File: src/rtl/digital_tube_pkg.sv
// Glyph table and receive-side types shared by both ends of the digit-tube scan link.
package digital_tube_pkg;

  localparam int unsigned SEG_W   = 7;
  localparam int unsigned NIB_W   = 4;
  localparam int unsigned GLYPH_N = 16;

  localparam logic [SEG_W-1:0] BLANK = 7'b1111111;

  // Active-low segments, bit6 = A ... bit0 = G, indexed by the hex value shown.
  localparam logic [SEG_W-1:0] GLYPHS [GLYPH_N] = '{
    7'b0000001, 7'b1001111, 7'b0010010, 7'b0000110,
    7'b1001100, 7'b0100100, 7'b0100000, 7'b0001111,
    7'b0000000, 7'b0000100, 7'b0001000, 7'b1100000,
    7'b0110001, 7'b1000010, 7'b0110000, 7'b0111000
  };

  typedef struct packed {
    logic             sel;
    logic [SEG_W-1:0] seg;
  } tube_sample_t;

  typedef enum logic {
    SETTLING = 1'b0,
    HELD     = 1'b1
  } state_t;

endpackage

File: src/rtl/seg_glyph_decode.sv
// Combinational reverse lookup of an active-low seven-segment pattern into a hex nibble.
module seg_glyph_decode
  import digital_tube_pkg::*;
(
  input  logic [SEG_W-1:0] seg,
  output logic             match,
  output logic [NIB_W-1:0] nibble
);

  // Glyphs are unique, so at most one entry can hit; blank never does.
  always_comb begin
    match  = 1'b0;
    nibble = '0;
    if (seg != BLANK) begin
      for (int unsigned i = 0; i < GLYPH_N; i++) begin
        if (seg == GLYPHS[i]) begin
          match  = 1'b1;
          nibble = NIB_W'(i);
        end
      end
    end
  end

endmodule

File: src/rtl/digital_tube_decoder.sv
// Receive end of the two-digit tube scan bus: filters, decodes and tracks both digits
// and flags a stalled scan.
module digital_tube_decoder
  import digital_tube_pkg::*;
#(
  parameter int unsigned P_SETTLE  = 16,
  parameter int unsigned P_TIMEOUT = 1_000_000
) (
  input  logic             i_clk,
  input  logic             i_rst,
  input  logic [SEG_W-1:0] i_digitalTube,
  input  logic             i_sel,
  output logic [NIB_W-1:0] o_hexHigh,
  output logic [NIB_W-1:0] o_hexLow,
  output logic             o_validHigh,
  output logic             o_validLow,
  output logic             o_update,
  output logic             o_err,
  output logic             o_stalled
);

  localparam int unsigned CNT_W   = $clog2(P_SETTLE + 1);
  localparam int unsigned STALL_W = $clog2(P_TIMEOUT + 1);

  tube_sample_t       sync_q1, sync_q2, s_prev;
  logic [CNT_W-1:0]   cnt;
  logic [STALL_W-1:0] stall_cnt;
  state_t             state, next_state;
  logic               capture;
  logic               stable;
  logic               sel_edge;
  logic               stall_fire;
  logic               dec_match;
  logic [NIB_W-1:0]   dec_nibble;
  logic               cur_valid;
  logic [NIB_W-1:0]   cur_hex;
  logic               cap_update;

  assign stable     = (sync_q2 == s_prev);
  assign sel_edge   = sync_q2.sel ^ s_prev.sel;
  assign stall_fire = !sel_edge && (stall_cnt == STALL_W'(P_TIMEOUT - 1));

  // Two-flop synchronizers on all eight lines, plus the previous-sample register.
  always_ff @(posedge i_clk or posedge i_rst) begin
    if (i_rst) begin
      sync_q1 <= '0;
      sync_q2 <= '0;
      s_prev  <= '0;
    end else begin
      sync_q1 <= {i_sel, i_digitalTube};
      sync_q2 <= sync_q1;
      s_prev  <= sync_q2;
    end
  end

  always_ff @(posedge i_clk or posedge i_rst) begin
    if (i_rst) begin
      cnt <= '0;
    end else if (!stable) begin
      cnt <= '0;
    end else if (cnt != CNT_W'(P_SETTLE)) begin
      cnt <= cnt + CNT_W'(1);
    end
  end

  always_ff @(posedge i_clk or posedge i_rst) begin
    if (i_rst) begin
      state <= SETTLING;
    end else begin
      state <= next_state;
    end
  end

  // One capture per stable interval: fire once on the settle threshold, then hold.
  always_comb begin
    next_state = state;
    capture    = 1'b0;
    case (state)
      SETTLING: begin
        if (stable && (cnt == CNT_W'(P_SETTLE - 1))) begin
          capture    = 1'b1;
          next_state = HELD;
        end
      end
      HELD: begin
        if (!stable) next_state = SETTLING;
      end
    endcase
  end

  seg_glyph_decode u_decode (
    .seg    (sync_q2.seg),
    .match  (dec_match),
    .nibble (dec_nibble)
  );

  assign cur_valid  = sync_q2.sel ? o_validHigh : o_validLow;
  assign cur_hex    = sync_q2.sel ? o_hexHigh   : o_hexLow;
  assign cap_update = capture && (dec_match ? (!cur_valid || (cur_hex != dec_nibble)) : cur_valid);

  always_ff @(posedge i_clk or posedge i_rst) begin
    if (i_rst) begin
      stall_cnt <= '0;
    end else if (sel_edge) begin
      stall_cnt <= '0;
    end else if (stall_cnt != STALL_W'(P_TIMEOUT)) begin
      stall_cnt <= stall_cnt + STALL_W'(1);
    end
  end

  // Digit state; a stall clearing the valids overrides a same-cycle capture.
  always_ff @(posedge i_clk or posedge i_rst) begin
    if (i_rst) begin
      o_hexHigh   <= '0;
      o_hexLow    <= '0;
      o_validHigh <= 1'b0;
      o_validLow  <= 1'b0;
      o_update    <= 1'b0;
      o_err       <= 1'b0;
      o_stalled   <= 1'b0;
    end else begin
      o_update <= cap_update || (stall_fire && (o_validHigh || o_validLow));
      o_err    <= capture && !dec_match;
      if (capture) begin
        if (sync_q2.sel) begin
          if (dec_match) o_hexHigh <= dec_nibble;
          o_validHigh <= dec_match;
        end else begin
          if (dec_match) o_hexLow <= dec_nibble;
          o_validLow <= dec_match;
        end
      end
      if (sel_edge) begin
        o_stalled <= 1'b0;
      end else if (stall_fire) begin
        o_stalled   <= 1'b1;
        o_validHigh <= 1'b0;
        o_validLow  <= 1'b0;
      end
    end
  end

endmodule

File: config.mk
export PLATFORM = asap7
export DESIGN_NAME = digital_tube_decoder
export DESIGN_NICKNAME = d
export VERILOG_FILES = /design/src/rtl/digital_tube_pkg.sv /design/src/rtl/seg_glyph_decode.sv /design/src/rtl/digital_tube_decoder.sv
export SDC_FILE = /design/constraint.sdc
export NUM_CORES = 1
export LEC_CHECK = 0
export BUFFER_PORTS_ARGS = -buffer_cell BUFx2_ASAP7_75t_R
export CAP_MARGIN = 20
export CORE_UTILIZATION = 40
export CORNER = TC
export DETAILED_ROUTE_END_ITERATION = 7
export PLACE_DENSITY = 0.58
export SETUP_SLACK_MARGIN = 40.0
export SYNTH_ARGS = -nofsm -noshare
export SYNTH_HDL_FRONTEND = slang
export SYNTH_SLANG_ARGS = --single-unit
File: constraint.sdc
# times in ps, capacitances in fF
create_clock -name i_clk -period 420 [get_ports i_clk]
set_clock_uncertainty 10 [all_clocks]
set_input_delay 84 -clock i_clk [delete_from_list [all_inputs] [get_ports i_clk]]
set_output_delay 84 -clock i_clk [all_outputs]
set_load 0.5 [all_outputs]
# Word level (Yosys, flattened, before mapping)
# Index checks and enable logic that the tools add are counted.
[classes]
n_addsub = 2
n_mul = 0
div = 0
order_cmp = 0
n_eq_ne = 23
n_shift = 0
muxes = 54
bitwise = 3
n_reduce_logical = 16
[ops]
columns = ["operator", "n"]
rows = [
  ["20-bit two-way mux", 2],
  ["4-bit two-way mux", 10],
  ["7-bit by 6-bit == test with 1-bit output (second input constant)", 5],
  ["1-bit two-way mux", 33],
  ["7-bit == test (second input constant)", 4],
  ["20-bit by 1-bit adder with 20-bit output (second input constant)", 1],
  ["20-bit == test (second input constant)", 1],
  ["20-bit inequality test (second input constant)", 1],
  ["7-bit by 3-bit == test with 1-bit output (second input constant)", 2],
  ["7-bit by 4-bit == test with 1-bit output (second input constant)", 2],
  ["3-bit two-way mux", 4],
  ["5-bit two-way mux", 2],
  ["8-bit == test", 1],
  ["7-bit by 1-bit == test with 1-bit output (second input constant)", 1],
  ["7-bit by 5-bit == test with 1-bit output (second input constant)", 1],
  ["7-bit logical NOT", 1],
  ["7-bit inequality test (second input constant)", 1],
  ["3-bit AND reduction", 2],
  ["5-bit by 1-bit adder with 5-bit output (second input constant)", 1],
  ["5-bit by 4-bit == test with 1-bit output (second input constant)", 1],
  ["1-bit logical AND", 5],
  ["5-bit inequality test (second input constant)", 1],
  ["2-bit two-way mux", 2],
  ["4-bit inequality test", 1],
  ["7 further kinds", 13],
]
[totals]
reg_bits = 63
latchBits = 0
mem_bits_rw = 0
mem_bits_ro = 0
inputBits = 10
out_inout_bits = 13
n_memories = 0

# Longest topological paths before layout
# Gate-level depths: netlist of the first run.
[logic_depth]
ltp_word = 22
ltp_mapped = 9

# By module
# Synthesis of the first run repeated with hierarchy kept, for this count alone.
[hier_totals]
hier_cells = 306
hier_area_um2 = 46.875
[by_module_without_submodules]
columns = ["mod", "instances", "cells_each", "area_each_um2", "seq_area_each_um2"]
rows = [
  ["digital_tube_decoder", 1, 254, 41.947, 23.882],
  ["seg_glyph_decode", 1, 52, 4.928, 0.000],
]

# Least setup slack after synthesis of the first run
# Ideal clock, no wire load.
[synth_path]
path_kind = "register -> register"
startpoint = "register stall_cnt[0]"
endpoint = "register stall_cnt[18]"
setup_time_ps = 18.8
t_arrival_ps = 372.0
required_time_ps = 391.2
slack_ps = 19.2
stages_incl_launch_ff = 8
synth_period_minus_slack_ps = 400.8
path_cell_list = "DFFASRHQNx1 -> OR5x1 -> OR4x1 -> OR3x1 -> OR4x1 -> OR3x1 -> XOR2x2 -> AND2x2"
[synth_via]
elab_chain_len = 3
word_cells_on_any_way = 5
classes_between = "add/sub (1); eq/ne (1); mux (2); reduce/logical (1)"
[synth_rtl]
columns = ["item", "line", "text"]
rows = [
  ["from (decl)", "digital_tube_decoder.sv:27", "logic [STALL_W-1:0] stall_cnt;"],
  ["from (signal assigned)", "digital_tube_decoder.sv:107", "stall_cnt <= stall_cnt + STALL_W'(1);"],
  ["20-bit by 1-bit adder with 20-bit output", "digital_tube_decoder.sv:107", ""],
  ["20-bit two-way mux", "digital_tube_decoder.sv:106", "end else if (stall_cnt != STALL_W'(P_TIMEOUT)) begin"],
  ["20-bit two-way mux", "digital_tube_decoder.sv:104", "end else if (sel_edge) begin"],
]
# Several ways; a longest one is shown, not always the timed one. The select of a mux whose other input is x is not followed.
# A chain may end at the register's enable or synchronous reset.

# Worst setup path after layout of the first run
[layout_path]
startpoint = "register stall_cnt[7]"
endpoint = "register stall_cnt[18]"
# The elaborated chain is that of the path after synthesis.

==> results of run 1 <==
[layer usage]
layer	vias up	global-route usage	wire, um	part of all wire
M1	1163	-	-	-
M2	1657	0.1394	315	0.42
M3	104	0.1158	364	0.49
M4	25	0.01816	45	0.060
M5	0	0.02535	21	0.028
M6	0	0	0	0
M7	-	0	0	0
[cells in the final DEF (no fill, tap or decap)]
cell type / synthesis / routed
DFFASRHQNx1: 63 / 63
TIEHIx1: 1 / 63
INVx1: 42 / 41
BUFx2: 11 / 37
AND3x1: 30 / 30
NAND2x1: 24 / 24
BUFx3: 0 / 23
XNOR2x2: 16 / 16
OA21x2: 15 / 15
OR3x1: 13 / 13
AND2x2: 12 / 12
AND4x1: 9 / 9
OR4x1: 9 / 9
AO21x1: 9 / 9
OAI21x1: 7 / 7
OR2x2: 7 / 7
OR5x1: 7 / 7
NAND3x1: 6 / 6
NOR2x1: 5 / 5
XOR2x2: 4 / 4
BUFx8: 0 / 3
BUFx6f: 0 / 3
AND5x1: 2 / 2
AO32x1: 2 / 2
BUFx10: 0 / 2
AND3x2: 1 / 1
AOI22x1: 1 / 1
AO222x2: 1 / 1
INVx2: 0 / 1
INVx3: 0 / 1
[power groups by stage]
stage                     registers (mW)  clock network (mW)  logic [mW]
after floorplan                    0.125                   0      0.0289
after global placement             0.127                   0      0.0334
after detailed placement           0.127                   0      0.0335
after CTS                          0.123               0.132      0.0351
after global routing               0.122               0.138      0.0418
final                              0.121               0.129      0.0394
[stage by stage]
stage                 util  instances
global placement    0.4670        458
finish              0.5000        495
CTS                 0.4881        481
global route        0.5000        495
floorplan                -        359
detailed placement  0.4670        458
[repair_timing]
item	in CTS	in global routing
pin swaps	3	2
hold endpoints to repair	0	5
setup endpoints to repair	3	3
resized for setup	0	0
setup buffers	7	9
hold buffers	0	5
[how the worst min path moves through the flow]
| stage | end | slack [ps] | depth (start not counted) |
|---|---|---|---|
| 2_1_floorplan | sync_q2[0]$_DFF_PP0_ | 37 | 1 |
| 3_3_place_gp | sync_q2[1]$_DFF_PP0_ | 37 | 1 |
| 3_5_place_dp | sync_q2[6]$_DFF_PP0_ | 37 | 1 |
| 4_1_cts | sync_q1[6]$_DFF_PP0_ | 4 | 1 |
| 5_1_grt | sync_q1[3]$_DFF_PP0_ | 1 | 1 |
| 6_report | sync_q1[7]$_DFF_PP0_ | 8 | 1 |
[registers in the layout, indices dropped and copies added (netlist names)]
| register | cells |
|---|---|
| o_update | 1 |
| cnt | 5 |
| sync_q1 | 8 |
| o_validLow | 1 |
| s_prev | 8 |
| o_hexLow | 4 |
| o_validHigh | 1 |
| o_err | 1 |
| state | 1 |
| o_stalled | 1 |
| o_hexHigh | 4 |
| sync_q2 | 8 |
| stall_cnt | 20 |
[critical path, delay by kind of cell (launching register included)]
kind                      cells  cell delay, ps
DFF                           1              77
and+or+nand+nor               6             234
xor gates and xnor gates      1              38
[final cells by class]
class | count | area share
sequential | 63 | 0.4286
inverter | 42 | 0.03323
clock inverter | 1 | 0.001308
clock buffer | 15 | 0.02983
tap | 78 | 0.04082
timing repair buffer | 53 | 0.07928
multi-input combinational | 180 | 0.3375
tie | 63 | 0.04945
[logic make-up after synthesis]
| logic type | Yosys count | synth area share |
|---|---|---|
| flip-flops | 63 | 0.5263 |
| other | 1 | 0.0009640 |
| XOR/XNOR | 20 | 0.07069 |
| buffers and inverters | 53 | 0.05816 |
| AND/OR/NAND/NOR | 125 | 0.2625 |
| AO/OA/AOI/OAI | 35 | 0.08130 |
==> run_results.csv, run 1 <==
group,metric,value,unit
outcome,status,"finished clean",
finish,fillCellCount,576,
sta,slew_violations,0,
route,final_antenna_net_count,0,
worst_setup_path,cp-startpoint,"stall_cnt[7]$_DFFE_PP0P_",
place,hpwlAfterDp,525.6,um
worst_hold_path,min_path_type,"input port to flop",
worst_setup_path,worstPathRequired,460,ps
sta,rsz0062_at_grt,"no",
place,post-place-ws,27.80,ps
cts,clk_pin_slew,32,ps
finish,multiInputGateArea,18.81,um^2
logic_synthesis,synthDistinctLibCells,24,
cts,cts.htree.levels,3,
route,vias_per_cell,5.958,
route,first_pass_iters,3,
route,vias,2949,
cts,clk_latency,63,ps
floorplan,die_w,12.65,um
sta,fmax,2.683,GHz
logic_synthesis,synthTopCellsByCount,"63 x DFFASRHQNx1, 42 x INVx1, 30 x AND3x1",
logic_synthesis,yosysSeqAreaShare,0.5263,
sta,relSlewSlack,0.3769,
power,ir_worst_vdd,1.895,mV
logic_synthesis,synth-seq-cells,63,
logic_synthesis,synth_area_leaders,"DFFASRHQNx1 53%, AND3x1 5.8%, XNOR2x2 5.7%, NAND2x1 4.6%, INVx1 4.0%",
sta,min_period_over_period,0.8873,
logic_synthesis,synth.largest_area_cell,"DFFASRHQNx1",
sta,worstMarginPinSlew,199.4,ps
power,p_int,0.2034,mW
floorplan,die_area,160.0,um^2
cts,numCtsBuffers,9,
logic_synthesis,synthFlopType,"DFFASRHQNx1",
power,p_sw,0.08662,mW
worst_setup_path,crit_end,"stall_cnt[18]$_DFFE_PP0P_",
finish,regArea,23.88,um^2
place,place_area,52.05,um^2
worst_setup_path,cp_data_arrival_time,413,ps
floorplan,die_h,12.65,um
worst_setup_path,cp_max_fo,4,
sta,setup_violations,0,
route,post_drt_wl_per_cell,1.509,um
finish,fin_nets,422,
worst_setup_path,cp_common_cell,"OR4x1",
worst_setup_path,slowest_stage,"DFFASRHQNx1",
finish,syn_to_final_growth,22.81,%
power,power_density,5206,mW/mm^2
worst_setup_path,worst-setup-path-type,"flop to flop",
worst_setup_path,r2r_start,"stall_cnt[7]$_DFFE_PP0P_",
logic_synthesis,yosysMostFrequentCell,"DFFASRHQNx1",
place,gp_congestion,0.5187,
logic_synthesis,yosysTopAreaCellShare,0.5263,
finish,num_antenna_cells,0,
logic_synthesis,syn_area,45.37,um^2
run,cap_viol_max_count,0,
worst_setup_path,slowest_delay,77,ps
worst_setup_path,start_kind,"flop",
floorplan,pin_count,23,
route,drc_errors,0,
sta,fin_ws,47.32,ps
power,pwr-share-seq,0.419,
worst_hold_path,hp-start,"i_sel",
power,p_leak,39.97,nW
sta,whs,8.001,ps
cts,cts_root_buf,"BUFx2",
floorplan,start_util,0.4071,
logic_synthesis,ys_warn_count,1,
grt,grt_pass1_wl,1271,um
cts,cts_buffer_depth,2,
sta,tns,0,ps
route,drt_iter0_markers,57,
cts,cts_tree,"done",
power,p_clk_frac,0.446,
grt,grt-ovfl-total,0,
logic_synthesis,syn_avg_cell_area,0.1528,um^2
finish,drive_gt1_frac,0.3022,
grt,grt_max_degree,64,
finish,fin_area,55.72,um^2
sta,hold_viol,0,
cts,clock-sinks,63,
power,pwr-share-comb,0.136,
worst_setup_path,r2r_cells,7,
power,swShare,0.2986,
worst_setup_path,end_kind,"flop",
logic_synthesis,syn_inst,297,
route,routed_wl,747,um
place,numPortBuffers,22,
logic_synthesis,async_flop_share,1.000,
floorplan,core_area,111.5,um^2
power,total_power,0.2901,mW
grt,grt_pass1_vias,2840,
worst_setup_path,r2r-end,"stall_cnt[18]$_DFFE_PP0P_",
grt,grt_use_total,0.06040,
worst_setup_path,rrSetupSlack,47,ps
sta,period_minus_slack,372.7,ps
worst_setup_path,path_cells,"OR4x1 -> OR4x1 -> OR3x1 -> OR4x1 -> OR3x1 -> XOR2x2 -> AND2x2",
floorplan,std_cell_rows,39,
(Power assumes the default switching activity.)
==> run 2: changes to the inputs <==
- ABC_AREA: default -> 1
- PLACE_DENSITY: 0.58 -> 0.57
==> run 2 against run 1 <==
Fmax rose by 3.1%. Synthesized area rose by 23%. Setup slack improved by 11 ps. Cell area rose by 13%. Clock power fell by 5%. Synthesized cell count rose by 31%. Final cell count rose by 15%. Largest cell class is now multi-input combinational cells. Largest power group is now sequential cells. Highest routed layer unchanged.
==> run_results.csv, run 2 <==
group,metric,value,unit
outcome,status,"finished clean",
cts,numCtsBuffers,9,
run,cap_viol_max_count,0,
floorplan,die_w,13.80,um
logic_synthesis,synthDistinctLibCells,33,
floorplan,pin_count,23,
cts,cts_hold_buf,0,
sta,fmax,2.766,GHz
logic_synthesis,ys_warn_count,1,
finish,fillCellCount,720,
logic_synthesis,synth_area_leaders,"DFFASRHQNx1 43%, NAND2x1 9.3%, NOR2x1 5.0%, NAND3x1 4.9%, INVx1 4.8%",
floorplan,die_h,13.80,um
power,p_int,0.1967,mW
place,gp_congestion,0.5119,
finish,multiInputGateArea,26.59,um^2
cts,cts_tree,"done",
worst_setup_path,worstPathRequired,455,ps
cts,clk_pin_slew,20,ps
place,post-place-ws,61.24,ps
power,pwr-share-comb,0.135,
route,post_drt_wl_per_cell,1.470,um
place,place_area,61.35,um^2
sta,hold_viol,0,
logic_synthesis,synth_compound_area_frac,0.09626,
finish,fin_area,62.90,um^2
finish,utilization,0.4602,
power,p_clk_frac,0.430,
logic_synthesis,synthFlopType,"DFFASRHQNx1",
worst_setup_path,end_kind,"flop",
worst_setup_path,start_kind,"flop",
logic_synthesis,syn_avg_cell_area,0.1433,um^2
floorplan,die_area,190.6,um^2
finish,drive_gt1_frac,0.2324,
route,wl_m2,340,um
worst_setup_path,cp_data_arrival_time,396,ps
sta,slew_violations,0,
power,total_power,0.2866,mW
finish,layout_common_cells,"63 x DFFASRHQNx1, 63 x TIEHIx1, 60 x INVx1",
finish,regArea,23.88,um^2
route,routed_wl,835,um
route,dr_wl_m3,426,um
logic_synthesis,yosysTopAreaCellShare,0.4285,
worst_setup_path,cp_max_fo,8,
worst_hold_path,min_path_type,"input port to flop",
logic_synthesis,synth-seq-cells,63,
route,final_antenna_net_count,0,
logic_synthesis,synth_xor_area_frac,0.02302,
route,vias_per_cell,5.708,
route,first_pass_iters,3,
power,power_density,4556,mW/mm^2
cts,cts.htree.levels,3,
cts,cts_resized,0,
logic_synthesis,synthTopCellsByCount,"63 x DFFASRHQNx1, 61 x INVx1, 59 x NAND2x1",
finish,instances_no_fill,568,
cts,postCtsSetupBuffers,0,
logic_synthesis,syn_area,55.74,um^2
sta,min_period_over_period,0.8608,
cts,cts_buffer_depth,2,
finish,num_antenna_cells,0,
logic_synthesis,yosysSeqAreaShare,0.4285,
place,placed_cells,554,
logic_synthesis,syn_inst,389,
route,vias,3242,
logic_synthesis,async_flop_share,1.000,
sta,period_minus_slack,361.5,ps
place,hpwlAfterDp,649.4,um
sta,worstMarginPinSlew,127.1,ps
cts,clock-sinks,63,
cts,cts_root_buf,"BUFx4",
power,p_leak,43.05,nW
power,pwr-share-seq,0.434,
finish,syn_to_final_growth,12.84,%
power,ir_worst_vdd,2.006,mV
finish,fin_nets,489,
floorplan,std_cell_rows,43,
logic_synthesis,synth_comb_area_leader,"simple AND/OR/NAND/NOR gates",
route,drc_errors,0,
grt,grt_pass1_wl,1433,um
finish,largest_reg_flops,20,
sta,fin_ws,58.48,ps
route,wl_m4,42,um
logic_synthesis,synth.largest_area_cell,"DFFASRHQNx1",
grt,grt_use_total,0.05850,
sta,relSlewSlack,0.6027,
logic_synthesis,synthAdderAreaFrac,0,
floorplan,core_area,136.7,um^2
power,swShare,0.3133,
grt,grt_pass1_vias,3123,
grt,grt_max_degree,64,
finish,largest-register,"stall_cnt",
cts,clk_latency,62,ps
sta,tns,0,ps
sta,whs,12.41,ps
route,drt_iter0_markers,42,
sta,setup_violations,0,
logic_synthesis,yosysMostFrequentCell,"DFFASRHQNx1",
floorplan,start_util,0.4078,
place,numPortBuffers,22,
power,p_sw,0.08980,mW
grt,grt-ovfl-total,0,
worst_setup_path,worst-setup-path-type,"flop to flop",
sta,rsz0062_at_grt,"no",
logic_synthesis,yosys.area_share.simple,0.3578,
-- run 2: changes by cell type after synthesis, moves of 10 or more --
| cell | previous run | this run |
|---|---|---|
| AND3x1 | 30 | 18 |
| INVx1 | 42 | 61 |
| NAND2x1 | 24 | 59 |
| NAND2x2 | 0 | 10 |
| NAND3x1 | 6 | 17 |
| NOR2x1 | 5 | 32 |
| NOR2x2 | 0 | 14 |
| XNOR2x2 | 16 | 0 |
-- run 2: logic make-up after synthesis --
| kind of cell | after synthesis |
|---|---|
| flops | 63 |
| buf+inv | 81 |
| other cells | 1 |
| simple gates | 186 |
| compound gates | 50 |
| xor+xnor | 8 |
-- run 2: power groups by stage --
stage               combinational, mW  clock (mW)  sequential [mW]
CTS                            0.0392       0.127            0.124
detailed placement             0.0391           0            0.128
global route                   0.0415       0.134            0.125
floorplan                      0.0406           0            0.124
global placement               0.0390           0            0.128
finish                         0.0388       0.123            0.124
-- run 2: path summary, 6_finish.rpt --
| kind | start | to | slack [ps] | cells past startpoint |
|---|---|---|---|---|
| min in group asynchronous | i_rst | sync_q1[2]$_DFF_PP0_ | 37 | 3 |
| max | sync_q2[5]$_DFF_PP0_ | o_hexLow[2]$_DFFE_PP0P_ | 58 | 9 |
| min | i_sel | sync_q1[7]$_DFF_PP0_ | 12 | 1 |
| max reg2reg | sync_q2[5]$_DFF_PP0_ | o_hexLow[2]$_DFFE_PP0P_ | 58 | 9 |
| max in group asynchronous | i_rst | o_update$_DFF_PP0_ | 317 | 3 |
| min reg2reg | sync_q1[1]$_DFF_PP0_ | sync_q2[1]$_DFF_PP0_ | 33 | 1 |
-- run 2: critical path, cell delays in order (launching register included) --
cell         delay [ps]
DFFASRHQNx1         109
NAND3x1              60
NOR2x2               28
NOR2x2               19
NAND2x2              14
NOR2x2               19
AND2x4               27
NOR2x2               22
INVx3                14
AO21x2               21
-- run 2: layout make-up --
class | count | share of cell area
Multi-Input combinational cell | 244 | 0.4228
Clock buffer | 14 | 0.02457
Tie cell | 63 | 0.04381
Sequential cell | 63 | 0.3797
Tap cell | 86 | 0.03987
Timing Repair Buffer | 26 | 0.03199
Inverter | 72 | 0.05726
-- run 2: layer usage --
metal  global-route usage  share of wire
M2                 0.1262           0.41
M3                 0.1183           0.51
M4                0.01958          0.050
M5                0.02302          0.030
M6                      0              0
M7                      0              0
==> run 3: changes to the inputs <==
==> constraint.sdc (replaced) <==
# times in ps, capacitances in fF
create_clock -name i_clk -period 420 [get_ports i_clk]
set_clock_uncertainty 10 [all_clocks]
set_input_delay 42 -clock i_clk [delete_from_list [all_inputs] [get_ports i_clk]]
set_output_delay 42 -clock i_clk [all_outputs]
set_load 0.5 [all_outputs]
==> run 3 against run 2 <==
Count of clock-buffer cells in the layout grew 1. Utilization grew 1.7 points. First-iteration DRC count grew 69%. Largest cell class unchanged. Die area is the same. Routed wire length grew 4.6%.
==> run_results.csv, run 3 (synthesis gave the netlist of run 2 again) <==
group,metric,value,unit
worst_setup_path,cp_data_arrival_time,400,ps
floorplan,pin_count,23,
finish,fillCellCount,771,
power,pwr-share-seq,0.394,
power,power_density,4834,mW/mm^2
worst_setup_path,start_kind,"flop",
floorplan,start_util,0.4078,
route,first_pass_iters,3,
route,routed_wl,873,um
route,drt_iter0_markers,71,
run,cap_viol_max_count,0,
finish,drive_gt1_frac,0.2745,
power,p_clk_frac,0.470,
worst_setup_path,end_kind,"flop",
finish,layout_common_cells,"63 x DFFASRHQNx1, 63 x TIEHIx1, 60 x INVx1",
cts,cts_root_buf,"BUFx4",
cts,cts_buffer_depth,2,
cts,numCtsBuffers,9,
grt,grt_pass1_wl,1445,um
place,numPortBuffers,22,
finish,largest-register,"stall_cnt",
floorplan,die_w,13.80,um
finish,fin_nets,515,
power,pwr-share-comb,0.136,
finish,instances_no_fill,596,
grt,grt-ovfl-total,0,
finish,largest_reg_flops,20,
cts,clk_latency,63,ps
route,final_antenna_net_count,0,
cts,cts.htree.levels,3,
cts,clock-sinks,63,
floorplan,die_h,13.80,um
finish,syn_to_final_growth,16.95,%
sta,tns,0,ps
place,hpwlAfterDp,669,um
worst_setup_path,worst-setup-path-type,"flop to flop",
power,p_sw,0.09561,mW
finish,multiInputGateArea,26.59,um^2
route,drc_errors,0,
power,ir_worst_vdd,2.016,mV
worst_setup_path,worstPathRequired,455,ps
finish,num_antenna_cells,0,
sta,slew_violations,0,
sta,hold_viol,0,
power,swShare,0.3034,
floorplan,std_cell_rows,43,
sta,relSlewSlack,0.5571,
sta,fmax,2.742,GHz
floorplan,core_area,136.7,um^2
sta,period_minus_slack,364.8,ps
place,place_area,61.29,um^2
place,placed_cells,554,
sta,min_period_over_period,0.8685,
worst_setup_path,cp_max_fo,8,
grt,grt_use_total,0.05968,
route,vias_per_cell,5.721,
place,gp_congestion,0.5061,
floorplan,die_area,190.6,um^2
sta,setup_violations,0,
outcome,status,"finished clean",
route,vias,3410,
cts,cts_tree,"done",
route,post_drt_wl_per_cell,1.465,um
grt,grt_max_degree,46,
grt,grt_pass1_vias,3168,
power,p_leak,45.37,nW
finish,regArea,23.88,um^2
sta,worstMarginPinSlew,141.7,ps
finish,fin_area,65.19,um^2
power,p_int,0.2194,mW
worst_hold_path,min_path_type,"input port to asynchronous set/reset pin",
cts,clk_pin_slew,21,ps
sta,rsz0062_at_grt,"no",
[run 3: power by group through the flow]
stage,registers (mW),logic [mW],clock network [mW]
final,0.124,0.0428,0.148
after global routing,0.125,0.0454,0.157
after CTS,0.124,0.0424,0.151
after detailed placement,0.128,0.0389,0
after global placement,0.128,0.0388,0
after floorplan,0.124,0.0406,0
[run 3: timing repair]
item                      in CTS  in global routing
hold endpoints to repair      26                  3
resized for setup              0                  0
setup buffers                  0                  0
hold buffers                  23                  3
[run 3: worst paths after layout]
| kind | endpoint | slack (ps) | cells past startpoint | startpoint |
|---|---|---|---|---|
| setup / recovery | o_hexLow[2]$_DFFE_PP0P_ | 55 | 9 | sync_q2[5]$_DFF_PP0_ |
| hold / removal | sync_q1[4]$_DFF_PP0_ | 16 | 4 | i_rst |
| setup reg to reg | o_hexLow[2]$_DFFE_PP0P_ | 55 | 9 | sync_q2[5]$_DFF_PP0_ |
| hold reg to reg | sync_q2[1]$_DFF_PP0_ | 34 | 1 | sync_q1[1]$_DFF_PP0_ |
| max in group asynchronous | o_hexLow[3]$_DFFE_PP0P_ | 268 | 5 | i_rst |
| min in group i_clk | sync_q1[6]$_DFF_PP0_ | 19 | 4 | i_digitalTube[6] |
[run 3: critical path, cell delays in order, from the launching register on]
cell         delay, ps
DFFASRHQNx1        110
NAND3x1             60
NOR2x2              28
NOR2x2              19
NAND2x2             14
NOR2x2              19
AND2x4              27
NOR2x2              23
INVx3               14
AO21x2              21
[run 3: area by class of cell]
| type | instances | area share |
|---|---|---|
| clock buffer | 15 | 0.02952 |
| clock inverter | 1 | 0.001118 |
| inverter | 72 | 0.05524 |
| multi-input combinational | 244 | 0.4080 |
| sequential | 63 | 0.3664 |
| tap | 86 | 0.03847 |
| tie | 63 | 0.04227 |
| timing repair buffer | 52 | 0.05905 |
[run 3: stage by stage]
stage	total power [mW]	hold slack, ps	utilization	worst slack [ps]
after floorplan	0.1650	21.62	-	116.8
after global placement	0.1664	37.31	0.4485	64.69
after detailed placement	0.1665	37.41	0.4485	60.62
after CTS	0.3178	0.05237	0.4754	54.56
after global routing	0.3270	13.69	0.4770	42.12
final	0.3151	16.48	0.4770	55.25
[run 3: per-layer routing]
metal  up-vias  GRT usage  routed length [um]
M1        1378          -                   -
M2        1916     0.1279                 353
M3          89     0.1209                 443
M4          27    0.01876                  45
M5           0    0.02538                  31
M6           0          0                   0
M7           -          0                   0
